<file path="src/rtl/fib_requester.sv">
// fib_requester: issues one Fibonacci-core run per accepted index and returns result plus latency.
// Optional feature macro FIB_TIMEOUT_EN: WAIT gives up after TIMEOUT_CYCLES and flags rsp_timeout.
module fib_requester #(
  parameter int N_W            = 5,
  parameter int RES_W          = 128,
  parameter int START_GAP      = 2,
  parameter int TIMEOUT_CYCLES = 1023
) (
  input  logic             clk,
  input  logic             rst,
  input  logic             req_valid,
  output logic             req_ready,
  input  logic [N_W-1:0]   req_n,
  output logic             core_start,
  output logic [N_W-1:0]   core_n,
  input  logic             core_finish,
  input  logic [RES_W-1:0] core_result,
  output logic             rsp_valid,
  input  logic             rsp_ready,
  output logic [N_W-1:0]   rsp_n,
  output logic [RES_W-1:0] rsp_result,
  output logic [15:0]      rsp_cycles,
  output logic             rsp_timeout
);

  typedef enum logic [2:0] {S_IDLE, S_START, S_WAIT, S_RESP, S_GAP} state_t;

`ifdef FIB_TIMEOUT_EN
  localparam bit TIMEOUT_EN = 1'b1;
`else
  localparam bit TIMEOUT_EN = 1'b0;
`endif

  state_t           state_q, state_d;
  logic             finish_q;
  logic [N_W-1:0]   core_n_q, core_n_d;
  logic [N_W-1:0]   rsp_n_q, rsp_n_d;
  logic [RES_W-1:0] rsp_result_q, rsp_result_d;
  logic [15:0]      rsp_cycles_q, rsp_cycles_d;
  logic             rsp_timeout_q, rsp_timeout_d;
  logic [15:0]      gap_cnt_q, gap_cnt_d;
  logic [15:0]      cycles_inc;
  logic             finish_rise;
  logic             timeout_hit;
  logic             gap_done;

  // Only a fresh rising edge ends a run; a level left high by the previous run is ignored.
  assign finish_rise = core_finish && !finish_q;
  assign cycles_inc  = (rsp_cycles_q == 16'hFFFF) ? 16'hFFFF : rsp_cycles_q + 16'd1;
  assign timeout_hit = TIMEOUT_EN && (cycles_inc == 16'(TIMEOUT_CYCLES));
  assign gap_done    = (gap_cnt_q == 16'(START_GAP - 1));

  always_ff @(posedge clk or negedge rst) begin
    if (!rst) begin
      state_q       <= S_IDLE;
      finish_q      <= 1'b0;
      core_n_q      <= '0;
      rsp_n_q       <= '0;
      rsp_result_q  <= '0;
      rsp_cycles_q  <= '0;
      rsp_timeout_q <= 1'b0;
      gap_cnt_q     <= '0;
    end else begin
      state_q       <= state_d;
      finish_q      <= core_finish;
      core_n_q      <= core_n_d;
      rsp_n_q       <= rsp_n_d;
      rsp_result_q  <= rsp_result_d;
      rsp_cycles_q  <= rsp_cycles_d;
      rsp_timeout_q <= rsp_timeout_d;
      gap_cnt_q     <= gap_cnt_d;
    end
  end

  always_comb begin
    state_d = state_q;
    case (state_q)
      S_IDLE:  if (req_valid) state_d = S_START;
      S_START: state_d = S_WAIT;
      S_WAIT:  if (finish_rise || timeout_hit) state_d = S_RESP;
      S_RESP:  if (rsp_ready) state_d = (START_GAP == 0) ? S_IDLE : S_GAP;
      S_GAP:   if (gap_done) state_d = S_IDLE;
      default: state_d = S_IDLE;
    endcase
  end

  always_comb begin
    req_ready  = (state_q == S_IDLE);
    core_start = (state_q == S_START);
    rsp_valid  = (state_q == S_RESP);
  end

  always_comb begin
    core_n_d      = core_n_q;
    rsp_n_d       = rsp_n_q;
    rsp_result_d  = rsp_result_q;
    rsp_cycles_d  = rsp_cycles_q;
    rsp_timeout_d = rsp_timeout_q;
    gap_cnt_d     = gap_cnt_q;
    case (state_q)
      S_IDLE: begin
        if (req_valid) begin
          core_n_d = req_n;
          rsp_n_d  = req_n;
        end
      end
      S_START: rsp_cycles_d = '0;
      S_WAIT: begin
        rsp_cycles_d = cycles_inc;
        // A finish edge wins over a timeout landing in the same cycle.
        if (finish_rise) begin
          rsp_result_d  = core_result;
          rsp_timeout_d = 1'b0;
        end else if (timeout_hit) begin
          rsp_result_d  = '0;
          rsp_timeout_d = 1'b1;
        end
      end
      S_RESP:  gap_cnt_d = '0;
      S_GAP:   gap_cnt_d = gap_cnt_q + 16'd1;
      default: ;
    endcase
  end

  assign core_n      = core_n_q;
  assign rsp_n       = rsp_n_q;
  assign rsp_result  = rsp_result_q;
  assign rsp_cycles  = rsp_cycles_q;
  assign rsp_timeout = rsp_timeout_q;

endmodule

</file>
<file path="config.mk">
export PLATFORM = ihp-sg13g2
export DESIGN_NAME = fib_requester
export DESIGN_NICKNAME = d
export VERILOG_FILES = /design/src/rtl/fib_requester.sv
export SDC_FILE = /design/constraint.sdc
export NUM_CORES = 1
export LEC_CHECK = 0
export ABC_AREA = 1
export BUFFER_PORTS_ARGS = -buffer_cell sg13g2_buf_4
export CORE_UTILIZATION = 50
export DETAILED_ROUTE_END_ITERATION = 7
export PLACE_DENSITY = 0.85
export SYNTH_ARGS = -nofsm -noshare
export SYNTH_HDL_FRONTEND = slang
export SYNTH_SLANG_ARGS = --single-unit
export TNS_END_PERCENT = 50
</file>
<file path="constraint.sdc">
create_clock -name clk -period 2 [get_ports clk]
set_clock_uncertainty 0.05 [all_clocks]
set_input_delay 0.5 -clock clk [delete_from_list [all_inputs] [get_ports clk]]
set_output_delay 0.5 -clock clk [all_outputs]
set_load 0.01 [all_outputs]
</file>
==> results of run 1 <==
==> metrics by stage <==
stage	hold slack, ns	total power (W)
final	0.1737	0.01444
after global routing	0.1418	0.01491
after CTS	0.1552	0.01448
after detailed placement	0.2583	0.01084
after global placement	0.2571	0.01071
after floorplan	0.2402	0.008388
==> per-layer routing <==
layer | global-route usage [%] | vias up | wire, um
Metal5 | 0 | - | 0
Metal4 | 0.5429 | 0 | 688
Metal3 | 18.93 | 103 | 15750
Metal2 | 29.35 | 2683 | 18160
Metal1 | - | 2751 | -
==> sequential cells by signal, summed over array words and instances (netlist names) <==
name	cells
finish_q	1
gap_cnt_q	16
rsp_cycles	16
rsp_n	5
rsp_result	128
state_q	3
==> critical path, stage by stage (launching register included) <==
cell and delay, ns:
sg13g2_dfrbpq_1 0.24, sg13g2_nand2_2 0.10, sg13g2_nor3_2 0.14, sg13g2_nand4_1 0.20
sg13g2_nor3_2 0.14, sg13g2_nand4_1 0.17, sg13g2_nor3_2 0.16, sg13g2_nand3_1 0.13
sg13g2_buf_1 0.19, sg13g2_nand2_1 0.07, sg13g2_nand2_1 0.06, sg13g2_nand2_1 0.04
==> timing repair <==
action / 4_1_cts / 5_1_grt
setup buffers: 0 / 3
resized for setup: 0 / 1
setup endpoints to repair: 0 / 14
==> layout by cell type (no fill, tap or decap), types with 3 or more instances in the layout <==
| cell | synthesis | routed |
|---|---|---|
| sg13g2_nand4_1 | 8 | 8 |
| sg13g2_buf_4 | 1 | 294 |
| sg13g2_nand2_1 | 56 | 56 |
| sg13g2_dfrbpq_1 | 169 | 169 |
| sg13g2_buf_2 | 0 | 6 |
| sg13g2_buf_1 | 25 | 59 |
| sg13g2_buf_8 | 1 | 34 |
| sg13g2_mux2_1 | 133 | 133 |
| sg13g2_xnor2_1 | 11 | 11 |
| sg13g2_o21ai_1 | 19 | 19 |
| sg13g2_nand3_1 | 17 | 17 |
| sg13g2_buf_16 | 1 | 16 |
| sg13g2_nor2_1 | 14 | 14 |
| sg13g2_nand2_2 | 31 | 31 |
| sg13g2_inv_1 | 32 | 41 |
| sg13g2_a21oi_1 | 7 | 7 |
| sg13g2_nand2b_1 | 5 | 5 |
| sg13g2_nor3_2 | 3 | 3 |
| sg13g2_nor2_2 | 3 | 3 |
==> worst max-delay path by stage <==
stage | start | to | slack [ns] | cells after the start
2_1_floorplan | rsp_cycles[0] | rsp_cycles[4] | 0.32 | 12
3_3_place_gp | rsp_cycles[0] | rsp_cycles[2] | 0.28 | 11
3_5_place_dp | rsp_cycles[0] | rsp_cycles[3] | 0.18 | 11
4_1_cts | rsp_cycles[0] | rsp_cycles[1] | 0.16 | 11
5_1_grt | rsp_cycles[0] | rsp_cycles[3] | 0.01 | 11
6_report | rsp_cycles[0] | rsp_cycles[3] | 0.20 | 11
==> logic make-up after synthesis <==
kind of cell / Yosys count / synth area share, %
xor+xnor: 11 / 1.245
mux: 133 / 18.82
other cells: 1 / 0.05659
compound gates: 26 / 1.839
buf+inv: 62 / 3.565
simple gates: 143 / 9.918
flops: 169 / 64.56
==> Yosys cell counts (all sizes together) (5+ instances only) <==
| library cell | number |
|---|---|
| dfrbpq | 169 |
| mux2 | 133 |
| nand2 | 87 |
| inv | 34 |
| buf | 28 |
| o21ai | 19 |
| nand3 | 17 |
| nor2 | 17 |
| xnor2 | 11 |
| nand4 | 8 |
| a21oi | 7 |
| nand2b | 5 |
| nor3 | 5 |
==> where the power goes <==
group / internal [W] / switching (W)
Sequential: 0.00649 / 0.000606
Clock: 0.00239 / 0.00113
Combinational: 0.00225 / 0.00158
Total: 0.0111 / 0.00332
==> cell type report <==
type | instances | share of cell area [%]
flip-flops and latches | 169 | 43.84
repair buffers | 360 | 25.28
multi-input cells | 313 | 21.61
clock buffers | 49 | 7.964
inverters | 34 | 1.018
clock inverters | 9 | 0.2594
tie cells | 1 | 0.03843
==> flow_metrics.tcl, run 1 <==
set metrics [dict create \
    run_status "complete, but fails checks" \
    violations "max-fanout violations" \
    drive_above_1_share_pct 41.60 \
    htreeDepth 5 \
    wire_length_of_the_first_global_routing_pass_mm 49.92 \
    wirelength_mm 34.59 \
    tapcell.inserted 0 \
    worst_setup_path_start_kind "flip-flop" \
    ctsRootBufferMaster "sg13g2_buf_8" \
    dr.first_iter.drc_count 259 \
    max_slew_margin_pct 88.75 \
    die_h_um 195.2 \
    synth.yosys.warnings 1 \
    fanout_violations 1 \
    core_area_mm2 0.02477 \
    placement_rows 41 \
    worstHoldStart "core_finish" \
    clock_sinks 169 \
    synth_flop_cell "sg13g2_dfrbpq_1" \
    power.density_cell_area_mw_per_mm2 764.8 \
    drv_slew 0 \
    end_of_the_worst_register_to_register_path "rsp_cycles[3]" \
    cp.required_ns 2.20 \
    worst_pin_slew_ns 0.2822 \
    remaining_drc_errors 0 \
    routed_wire_length_per_instance_um 37.00 \
    cts_tree "built" \
    min_delay_worst_endpoint "finish_q" \
    r2r_setup_slack_ns 0.20 \
    port-buffer-count 294 \
    leakage_nw 588.4 \
    layout_setup_ws_ns 0.1985 \
    number_of_buffers_between_clock_root_and_the_deepest_sink 3 \
    placed_cell_area_mm2 0.01731 \
    critPathCaptureType "flip-flop" \
    nets 1066 \
    yosysUniqueCellTypes 25 \
    netlist_top_cells_area "sg13g2_dfrbpq_1 (65%), sg13g2_mux2_1 (19%), sg13g2_nand2_1 (3.2%)" \
    cp_max_fo 7 \
    layout.cells.non_filler 935 \
    n_antenna_cell 0 \
    cts_inserted_buffers 49 \
    worstHoldPathType "input port to flip-flop" \
    timing.setup.tns_ns 0 \
    max_freq_mhz 555.1 \
    fill_cells 852 \
    synth.ff_latch_count 169 \
    seq_area_frac_synth_pct 64.56 \
    num_io_pins 296 \
    gr-usage-all-layers_pct 11.91 \
    detailed_placement_hpwl_mm 26.25 \
    cts_hold_buf 0 \
    insertion_delay_ns 0.37 \
    synthToLayoutAreaGrowth_pct 47.27 \
    min_path_cells 1 \
    antenna_violations_before_repair 0 \
    synthesis.area_per_instance_um2 23.53 \
    post-place-ws_ns 0.1830 \
    timing.critical_path.arrival_ns 2.00 \
    post_route_fraction_of_the_period_consumed_by_the_critical_path_pct 90.07 \
    initial_utilization_pct 51.77 \
    timing.final.crit_period_ns 1.801 \
    r2r-start "rsp_cycles[0]" \
    final_cell_area_mm2 0.01889 \
    timing.reg2reg.worst_path_depth 11 \
    path_clk_slew_ns 0.03 \
    multi_input_comb_area_mm2 0.004081 \
    rsz0062_at_grt "false" \
    antenna_left 0 \
    die-area_mm2 0.03808 \
    gpl.final_weighted_congestion 0.6520 \
    final_core_utilization_pct 76.24 \
    crit_type "flip-flop to flip-flop" \
    max_cap_viol_count 0 \
    largest_net_degree_at_the_start_of_global_routing 17 \
    synth_top_cell_by_area "sg13g2_dfrbpq_1" \
    register_area_mm2 0.008279 \
    drt-pass1-iter-count 4 \
    die_width_um 195.2 \
    synth_fp_nets 683 \
    routed_via_density 5.922 \
    hold_viol_final 0 \
    yosys.area.top_type_share_pct 64.56 \
    power.ir.vdd_worst_mv 11.29 \
    mappedNetlistArea_mm2 0.01282 \
    synth_cells 545 \
    placed_cells 874 \
    setup-violations-final 0 \
    route.vias.total 5537 \
    gr-total-overflow 0 \
    number_of_global_route_vias_before_repair 5752 \
]
(Power assumes the default switching activity.)
==> run 2, diff against run 1 <==
==> constraint.sdc (replaced) <==
create_clock -name clk -period 2 [get_ports clk]
set_clock_uncertainty 0.05 [all_clocks]
set_input_delay 0.2 -clock clk [delete_from_list [all_inputs] [get_ports clk]]
set_output_delay 0.2 -clock clk [all_outputs]
set_load 0.01 [all_outputs]
==> flow_metrics.tcl, run 2 (synthesis results as in run 1) <==
set metrics [dict create \
    timing.critical_path.arrival_ns 2.14 \
    fill_cells 548 \
    leakage_nw 532.2 \
    drive_above_1_share_pct 36.51 \
    max_cap_viol_count 0 \
    combinationalPowerShare_pct 28.3 \
    n_antenna_cell 0 \
    worstHoldPathType "input port to flip-flop" \
    cts_inserted_buffers 49 \
    p_total_w 0.01513 \
    power.share.switching_pct 25.49 \
    power.share.clock_pct 23.9 \
    wire_length_of_the_first_global_routing_pass_mm 64.45 \
    dr.first_iter.drc_count 686 \
    worst_pin_slew_ns 0.4315 \
    insertion_delay_ns 0.37 \
    post-place-ws_ns 0.1455 \
    slowest_cell_on_crit_path "sg13g2_dfrbpq_1" \
    cp.required_ns 2.20 \
    tapcell.inserted 0 \
    hold_viol_final 0 \
    max_freq_mhz 515.8 \
    cellInternalPower_w 0.01127 \
    wirelength_mm 45.27 \
    timing.final.crit_period_ns 1.939 \
    gpl.final_weighted_congestion 0.6562 \
    cp_max_fo 6 \
    crit_type "flip-flop to flip-flop" \
    multi_input_comb_area_mm2 0.004084 \
    net-switching-power_w 0.003856 \
    worst_path_cell_chain "nand3_1 -> nor2_1 -> nand2_1 -> nor2_1 -> nand2_2 -> nor2_2 -> nand3_1 -> nor2_2 -> nand3_1 -> nor2_2 -> nand3_1 -> nand2_1 -> nand2_1" \
    remaining_drc_errors 0 \
    num_io_pins 296 \
    core_area_mm2 0.02477 \
    timing.critical_path.max_delay_family "simple AND/OR/NAND/NOR gates" \
    nets 1202 \
    drv_slew 0 \
    critical_path.n_buffers_inverters 0 \
    post_route_fraction_of_the_period_consumed_by_the_critical_path_pct 96.93 \
    timing.setup.tns_ns 0 \
    most-common-layout-cells "sg13g2_buf_4 (295), sg13g2_dfrbpq_1 (169), sg13g2_dlygate4sd3_1 (136)" \
    number_of_global_route_vias_before_repair 6888 \
    setup-violations-final 0 \
    routed_wire_length_per_instance_um 42.27 \
    register_area_mm2 0.008279 \
    power.sequential.fraction_pct 47.8 \
    htreeDepth 5 \
    drt-pass1-iter-count 5 \
    power.density_cell_area_mw_per_mm2 716.8 \
    die_width_um 195.2 \
    die-area_mm2 0.03808 \
    fin_hold_ws_ns 0.1243 \
    antenna_violations_before_repair 0 \
    path_clk_slew_ns 0.03 \
    initial_utilization_pct 51.77 \
    mostFrequentLayoutCell "sg13g2_buf_4" \
    synthToLayoutAreaGrowth_pct 64.56 \
    final_core_utilization_pct 85.19 \
    critPathCaptureType "flip-flop" \
    ctsRootBufferMaster "sg13g2_buf_8" \
    gr-total-overflow 0 \
    port-buffer-count 294 \
    antenna_left 0 \
    layout_setup_ws_ns 0.06138 \
    critPathMostFrequentCell "sg13g2_nand3_1" \
    gr-usage-all-layers_pct 15.49 \
    max_slew_margin_pct 82.79 \
    largest_net_degree_at_the_start_of_global_routing 17 \
    die_h_um 195.2 \
    violations "max-fanout violations" \
    placement_rows 41 \
    slowest_delay_ns 0.24 \
    run_status "complete, but fails checks" \
    route.vias.total 6897 \
    worst_setup_path_start_kind "flip-flop" \
    detailed_placement_hpwl_mm 26.13 \
    largest_register_ffs 128 \
    number_of_buffers_between_clock_root_and_the_deepest_sink 3 \
    cts_tree "built" \
    power.ir.vdd_worst_mv 6.897 \
    routed_via_density 6.440 \
    clock_sinks 169 \
    fanout_violations 1 \
]
[run 2: cell types whose count changed in the layout (fill, tap and decap cells not counted), sizes merged]
cell         delta
dlygate4sd3   +136
[run 2: repair_timing]
item,in CTS,in global routing
setup buffers,0,6
setup endpoints to repair,0,14
endpoints found under the hold margin,137,0
gates resized for setup,0,2
hold buffers,136,0
[run 2: path summary, 6_finish.rpt]
kind	from	endpoint	slack, ns	cells past startpoint
worst max-delay path	gap_cnt_q[0]	gap_cnt_q[15]	0.06	13
worst min-delay path	req_valid	state_q[2]	0.12	4
worst max register to register	gap_cnt_q[0]	gap_cnt_q[15]	0.06	13
worst min register to register	rsp_cycles[7]	rsp_cycles[7]	0.27	2
max in group asynchronous	rst	rsp_cycles[15]	0.79	5
min in group asynchronous	rst	rsp_result[13]	0.40	2
[run 2: power groups by stage]
stage | registers, W | clock network, W | logic (W)
2_1_floorplan | 0.00718 | 0 | 0.00121
3_3_place_gp | 0.00701 | 0 | 0.00370
3_5_place_dp | 0.00708 | 0 | 0.00374
4_1_cts | 0.00708 | 0.00356 | 0.00403
5_1_grt | 0.00728 | 0.00374 | 0.00446
6_report | 0.00722 | 0.00362 | 0.00428
[run 2: per-layer routing]
metal / vias up / GRT usage [%] / wire (um)
Metal1: 3014 / - / -
Metal2: 3512 / 39.00 / 22760
Metal3: 351 / 23.58 / 19870
Metal4: 20 / 1.097 / 2398
Metal5: - / 0.1089 / 254
[run 2: area by class of cell]
cell class,count,share of cell area (%)
clock buffer,49,7.128
clock inverter,9,0.2321
inverter,34,0.9114
multi-input combinational,313,19.35
sequential,169,39.23
tie,1,0.03439
timing repair buffer,496,33.11
[run 2: metrics by stage]
stage               area, um2  cells
floorplan               12820    545
global placement        17280    871
detailed placement      17280    871
CTS                     21050   1065
global route            21100   1071
finish                  21100   1071
[run 2: tightest hold or removal path, delay by kind of cell]
kind | cells | cell delay (ns)
buffers and inverters | 1 | 0.06
AO/OA/AOI/OAI | 1 | 0.07
AND/OR/NAND/NOR | 2 | 0.17
==> run 3, diff against run 2 <==
CORE_UTILIZATION = 32   (was 50)
PLACE_DENSITY = 0.59   (was 0.85)
==> flow_metrics.tcl, run 3 (synthesis results as in run 1) <==
set metrics [dict create \
    run_status "complete, but fails checks" \
    violations "max-fanout violations" \
    fanout_violations 1 \
    wire_length_of_the_first_global_routing_pass_mm 49.46 \
    cp_max_fo 7 \
    routed-wl-metal4_um 80 \
    tapcell.inserted 0 \
    timing.setup.tns_ns 0 \
    die_width_um 235.2 \
    n_antenna_cell 0 \
    worstHoldPathType "input port to flip-flop" \
    net-switching-power_w 0.003223 \
    max_slew_margin_pct 87.44 \
    power.sequential.fraction_pct 48.4 \
    routed_wire_length_per_instance_um 31.36 \
    dr.first_iter.drc_count 270 \
    post_route_fraction_of_the_period_consumed_by_the_critical_path_pct 89.88 \
    hold_viol_final 0 \
    number_of_buffers_between_clock_root_and_the_deepest_sink 3 \
    leakage_nw 1384 \
    antenna_violations_before_repair 0 \
    cts_tree "built" \
    power.density_cell_area_mw_per_mm2 687.0 \
    drv_slew 0 \
    worst_pin_slew_ns 0.3149 \
    max_cap_viol_count 0 \
    top_layer "Metal4" \
    detailed_placement_hpwl_mm 24.11 \
    timing.critical_path.arrival_ns 1.99 \
    cts-resized-gates 0 \
    power.ir.vdd_worst_mv 13.32 \
    route.vias.total 5658 \
    drt-pass1-iter-count 4 \
    worst_setup_path_start_kind "flip-flop" \
    crit_type "flip-flop to flip-flop" \
    cts_inserted_buffers 49 \
    number_of_global_route_vias_before_repair 6319 \
    placement_rows 52 \
    cellInternalPower_w 0.01127 \
    p_total_w 0.01449 \
    routedLengthmetal2_mm 18.15 \
    core_area_mm2 0.03925 \
    synthToLayoutAreaGrowth_pct 64.50 \
    num_io_pins 296 \
    largest_register_ffs 128 \
    port-buffer-count 294 \
    nets 1202 \
    largest_net_degree_at_the_start_of_global_routing 17 \
    cp.required_ns 2.20 \
    clock_sinks 169 \
    antenna_left 0 \
    mostFrequentLayoutCell "sg13g2_buf_4" \
    power.share.switching_pct 22.24 \
    initial_utilization_pct 32.67 \
    placed_cells 877 \
    timing.final.crit_period_ns 1.798 \
    timing.reg2reg.worst_path_depth 11 \
    setup-violations-final 0 \
    die-area_mm2 0.05531 \
    path_clk_slew_ns 0.03 \
    routed_via_density 5.283 \
    gr-usage-all-layers_pct 7.907 \
    htreeDepth 5 \
    remaining_drc_errors 0 \
    min_path_cells 4 \
    max_freq_mhz 556.3 \
    die_h_um 235.2 \
    power.share.clock_pct 24.3 \
    gpl.final_weighted_congestion 0.4977 \
    gr-total-overflow 0 \
    most-common-layout-cells "sg13g2_buf_4 (295), sg13g2_dfrbpq_1 (169), sg13g2_dlygate4sd3_1 (135)" \
    combinationalPowerShare_pct 27.2 \
    final_core_utilization_pct 53.75 \
    layout.cells.non_filler 1071 \
    drive_above_1_share_pct 36.69 \
    ctsRootBufferMaster "sg13g2_buf_8" \
    wirelength_mm 33.59 \
    wl_metal3_mm 15.35 \
    insertion_delay_ns 0.36 \
    rsz0062_at_grt "false" \
    critPathCaptureType "flip-flop" \
]
[run 3: power by group through the flow]
stage	logic (W)	clock network, W	registers, W
final	0.00395	0.00353	0.00702
after global routing	0.00419	0.00372	0.00713
after CTS	0.00395	0.00358	0.00700
after detailed placement	0.00373	0	0.00703
after global placement	0.00377	0	0.00701
after floorplan	0.00121	0	0.00718
[run 3: worst paths after layout]
| path | from | end | slack (ns) |
|---|---|---|---|
| worst max-delay path | rsp_cycles[0] | rsp_cycles[1] | 0.20 |
| worst min-delay path | req_valid | state_q[1] | 0.11 |
| worst max register to register | rsp_cycles[0] | rsp_cycles[1] | 0.20 |
| worst min register to register | rsp_result[57] | rsp_result[57] | 0.27 |
| max in group asynchronous | rst | rsp_result[26] | 1.31 |
| min in group asynchronous | rst | rsp_result[123] | 0.16 |
[run 3: metal layers]
metal / track usage (%) / up-vias
Metal5: 0 / -
Metal4: 0 / 0
Metal3: 13.03 / 16
Metal2: 19.18 / 2624
Metal1: - / 3018
[run 3: critical path, cell delays in order, from the launching register on]
cell and delay (ns):
sg13g2_dfrbpq_1 0.24, sg13g2_nand2_2 0.09, sg13g2_nor3_2 0.14, sg13g2_nand4_1 0.23, sg13g2_nor3_2 0.16, sg13g2_nand4_1 0.17, sg13g2_nor3_2 0.15, sg13g2_nand3_1 0.11
sg13g2_buf_1 0.18, sg13g2_nand2_1 0.06, sg13g2_nand2_1 0.06, sg13g2_nand2_1 0.04
[run 3: metrics by stage]
step | worst slack (ns) | instance area (um2) | hold slack (ns)
6_report | 0.2023 | 21100 | 0.1107
5_1_grt | 0.002878 | 21100 | 0.1110
4_1_cts | 0.1772 | 21090 | 0.08418
3_5_place_dp | 0.1878 | 17330 | 0.2459
3_3_place_gp | 0.2533 | 17330 | 0.2452
2_1_floorplan | 0.3237 | 12820 | 0.1822
[run 3: final cells by class]
class	instances	area (um2)
clock buffers	49	1504
clock inverters	9	48.99
fillers	1952	18150
inverters	34	192.3
multi-input cells	313	4081
flip-flops and latches	169	8279
tie cells	1	7.258
repair buffers	496	6984
[run 3: what timing repair did]
action                                  in CTS  in global routing
endpoints found under the setup margin       0                  1
hold buffers                               135                  0
setup buffers                                0                  1
hold endpoints to repair                   135                  0
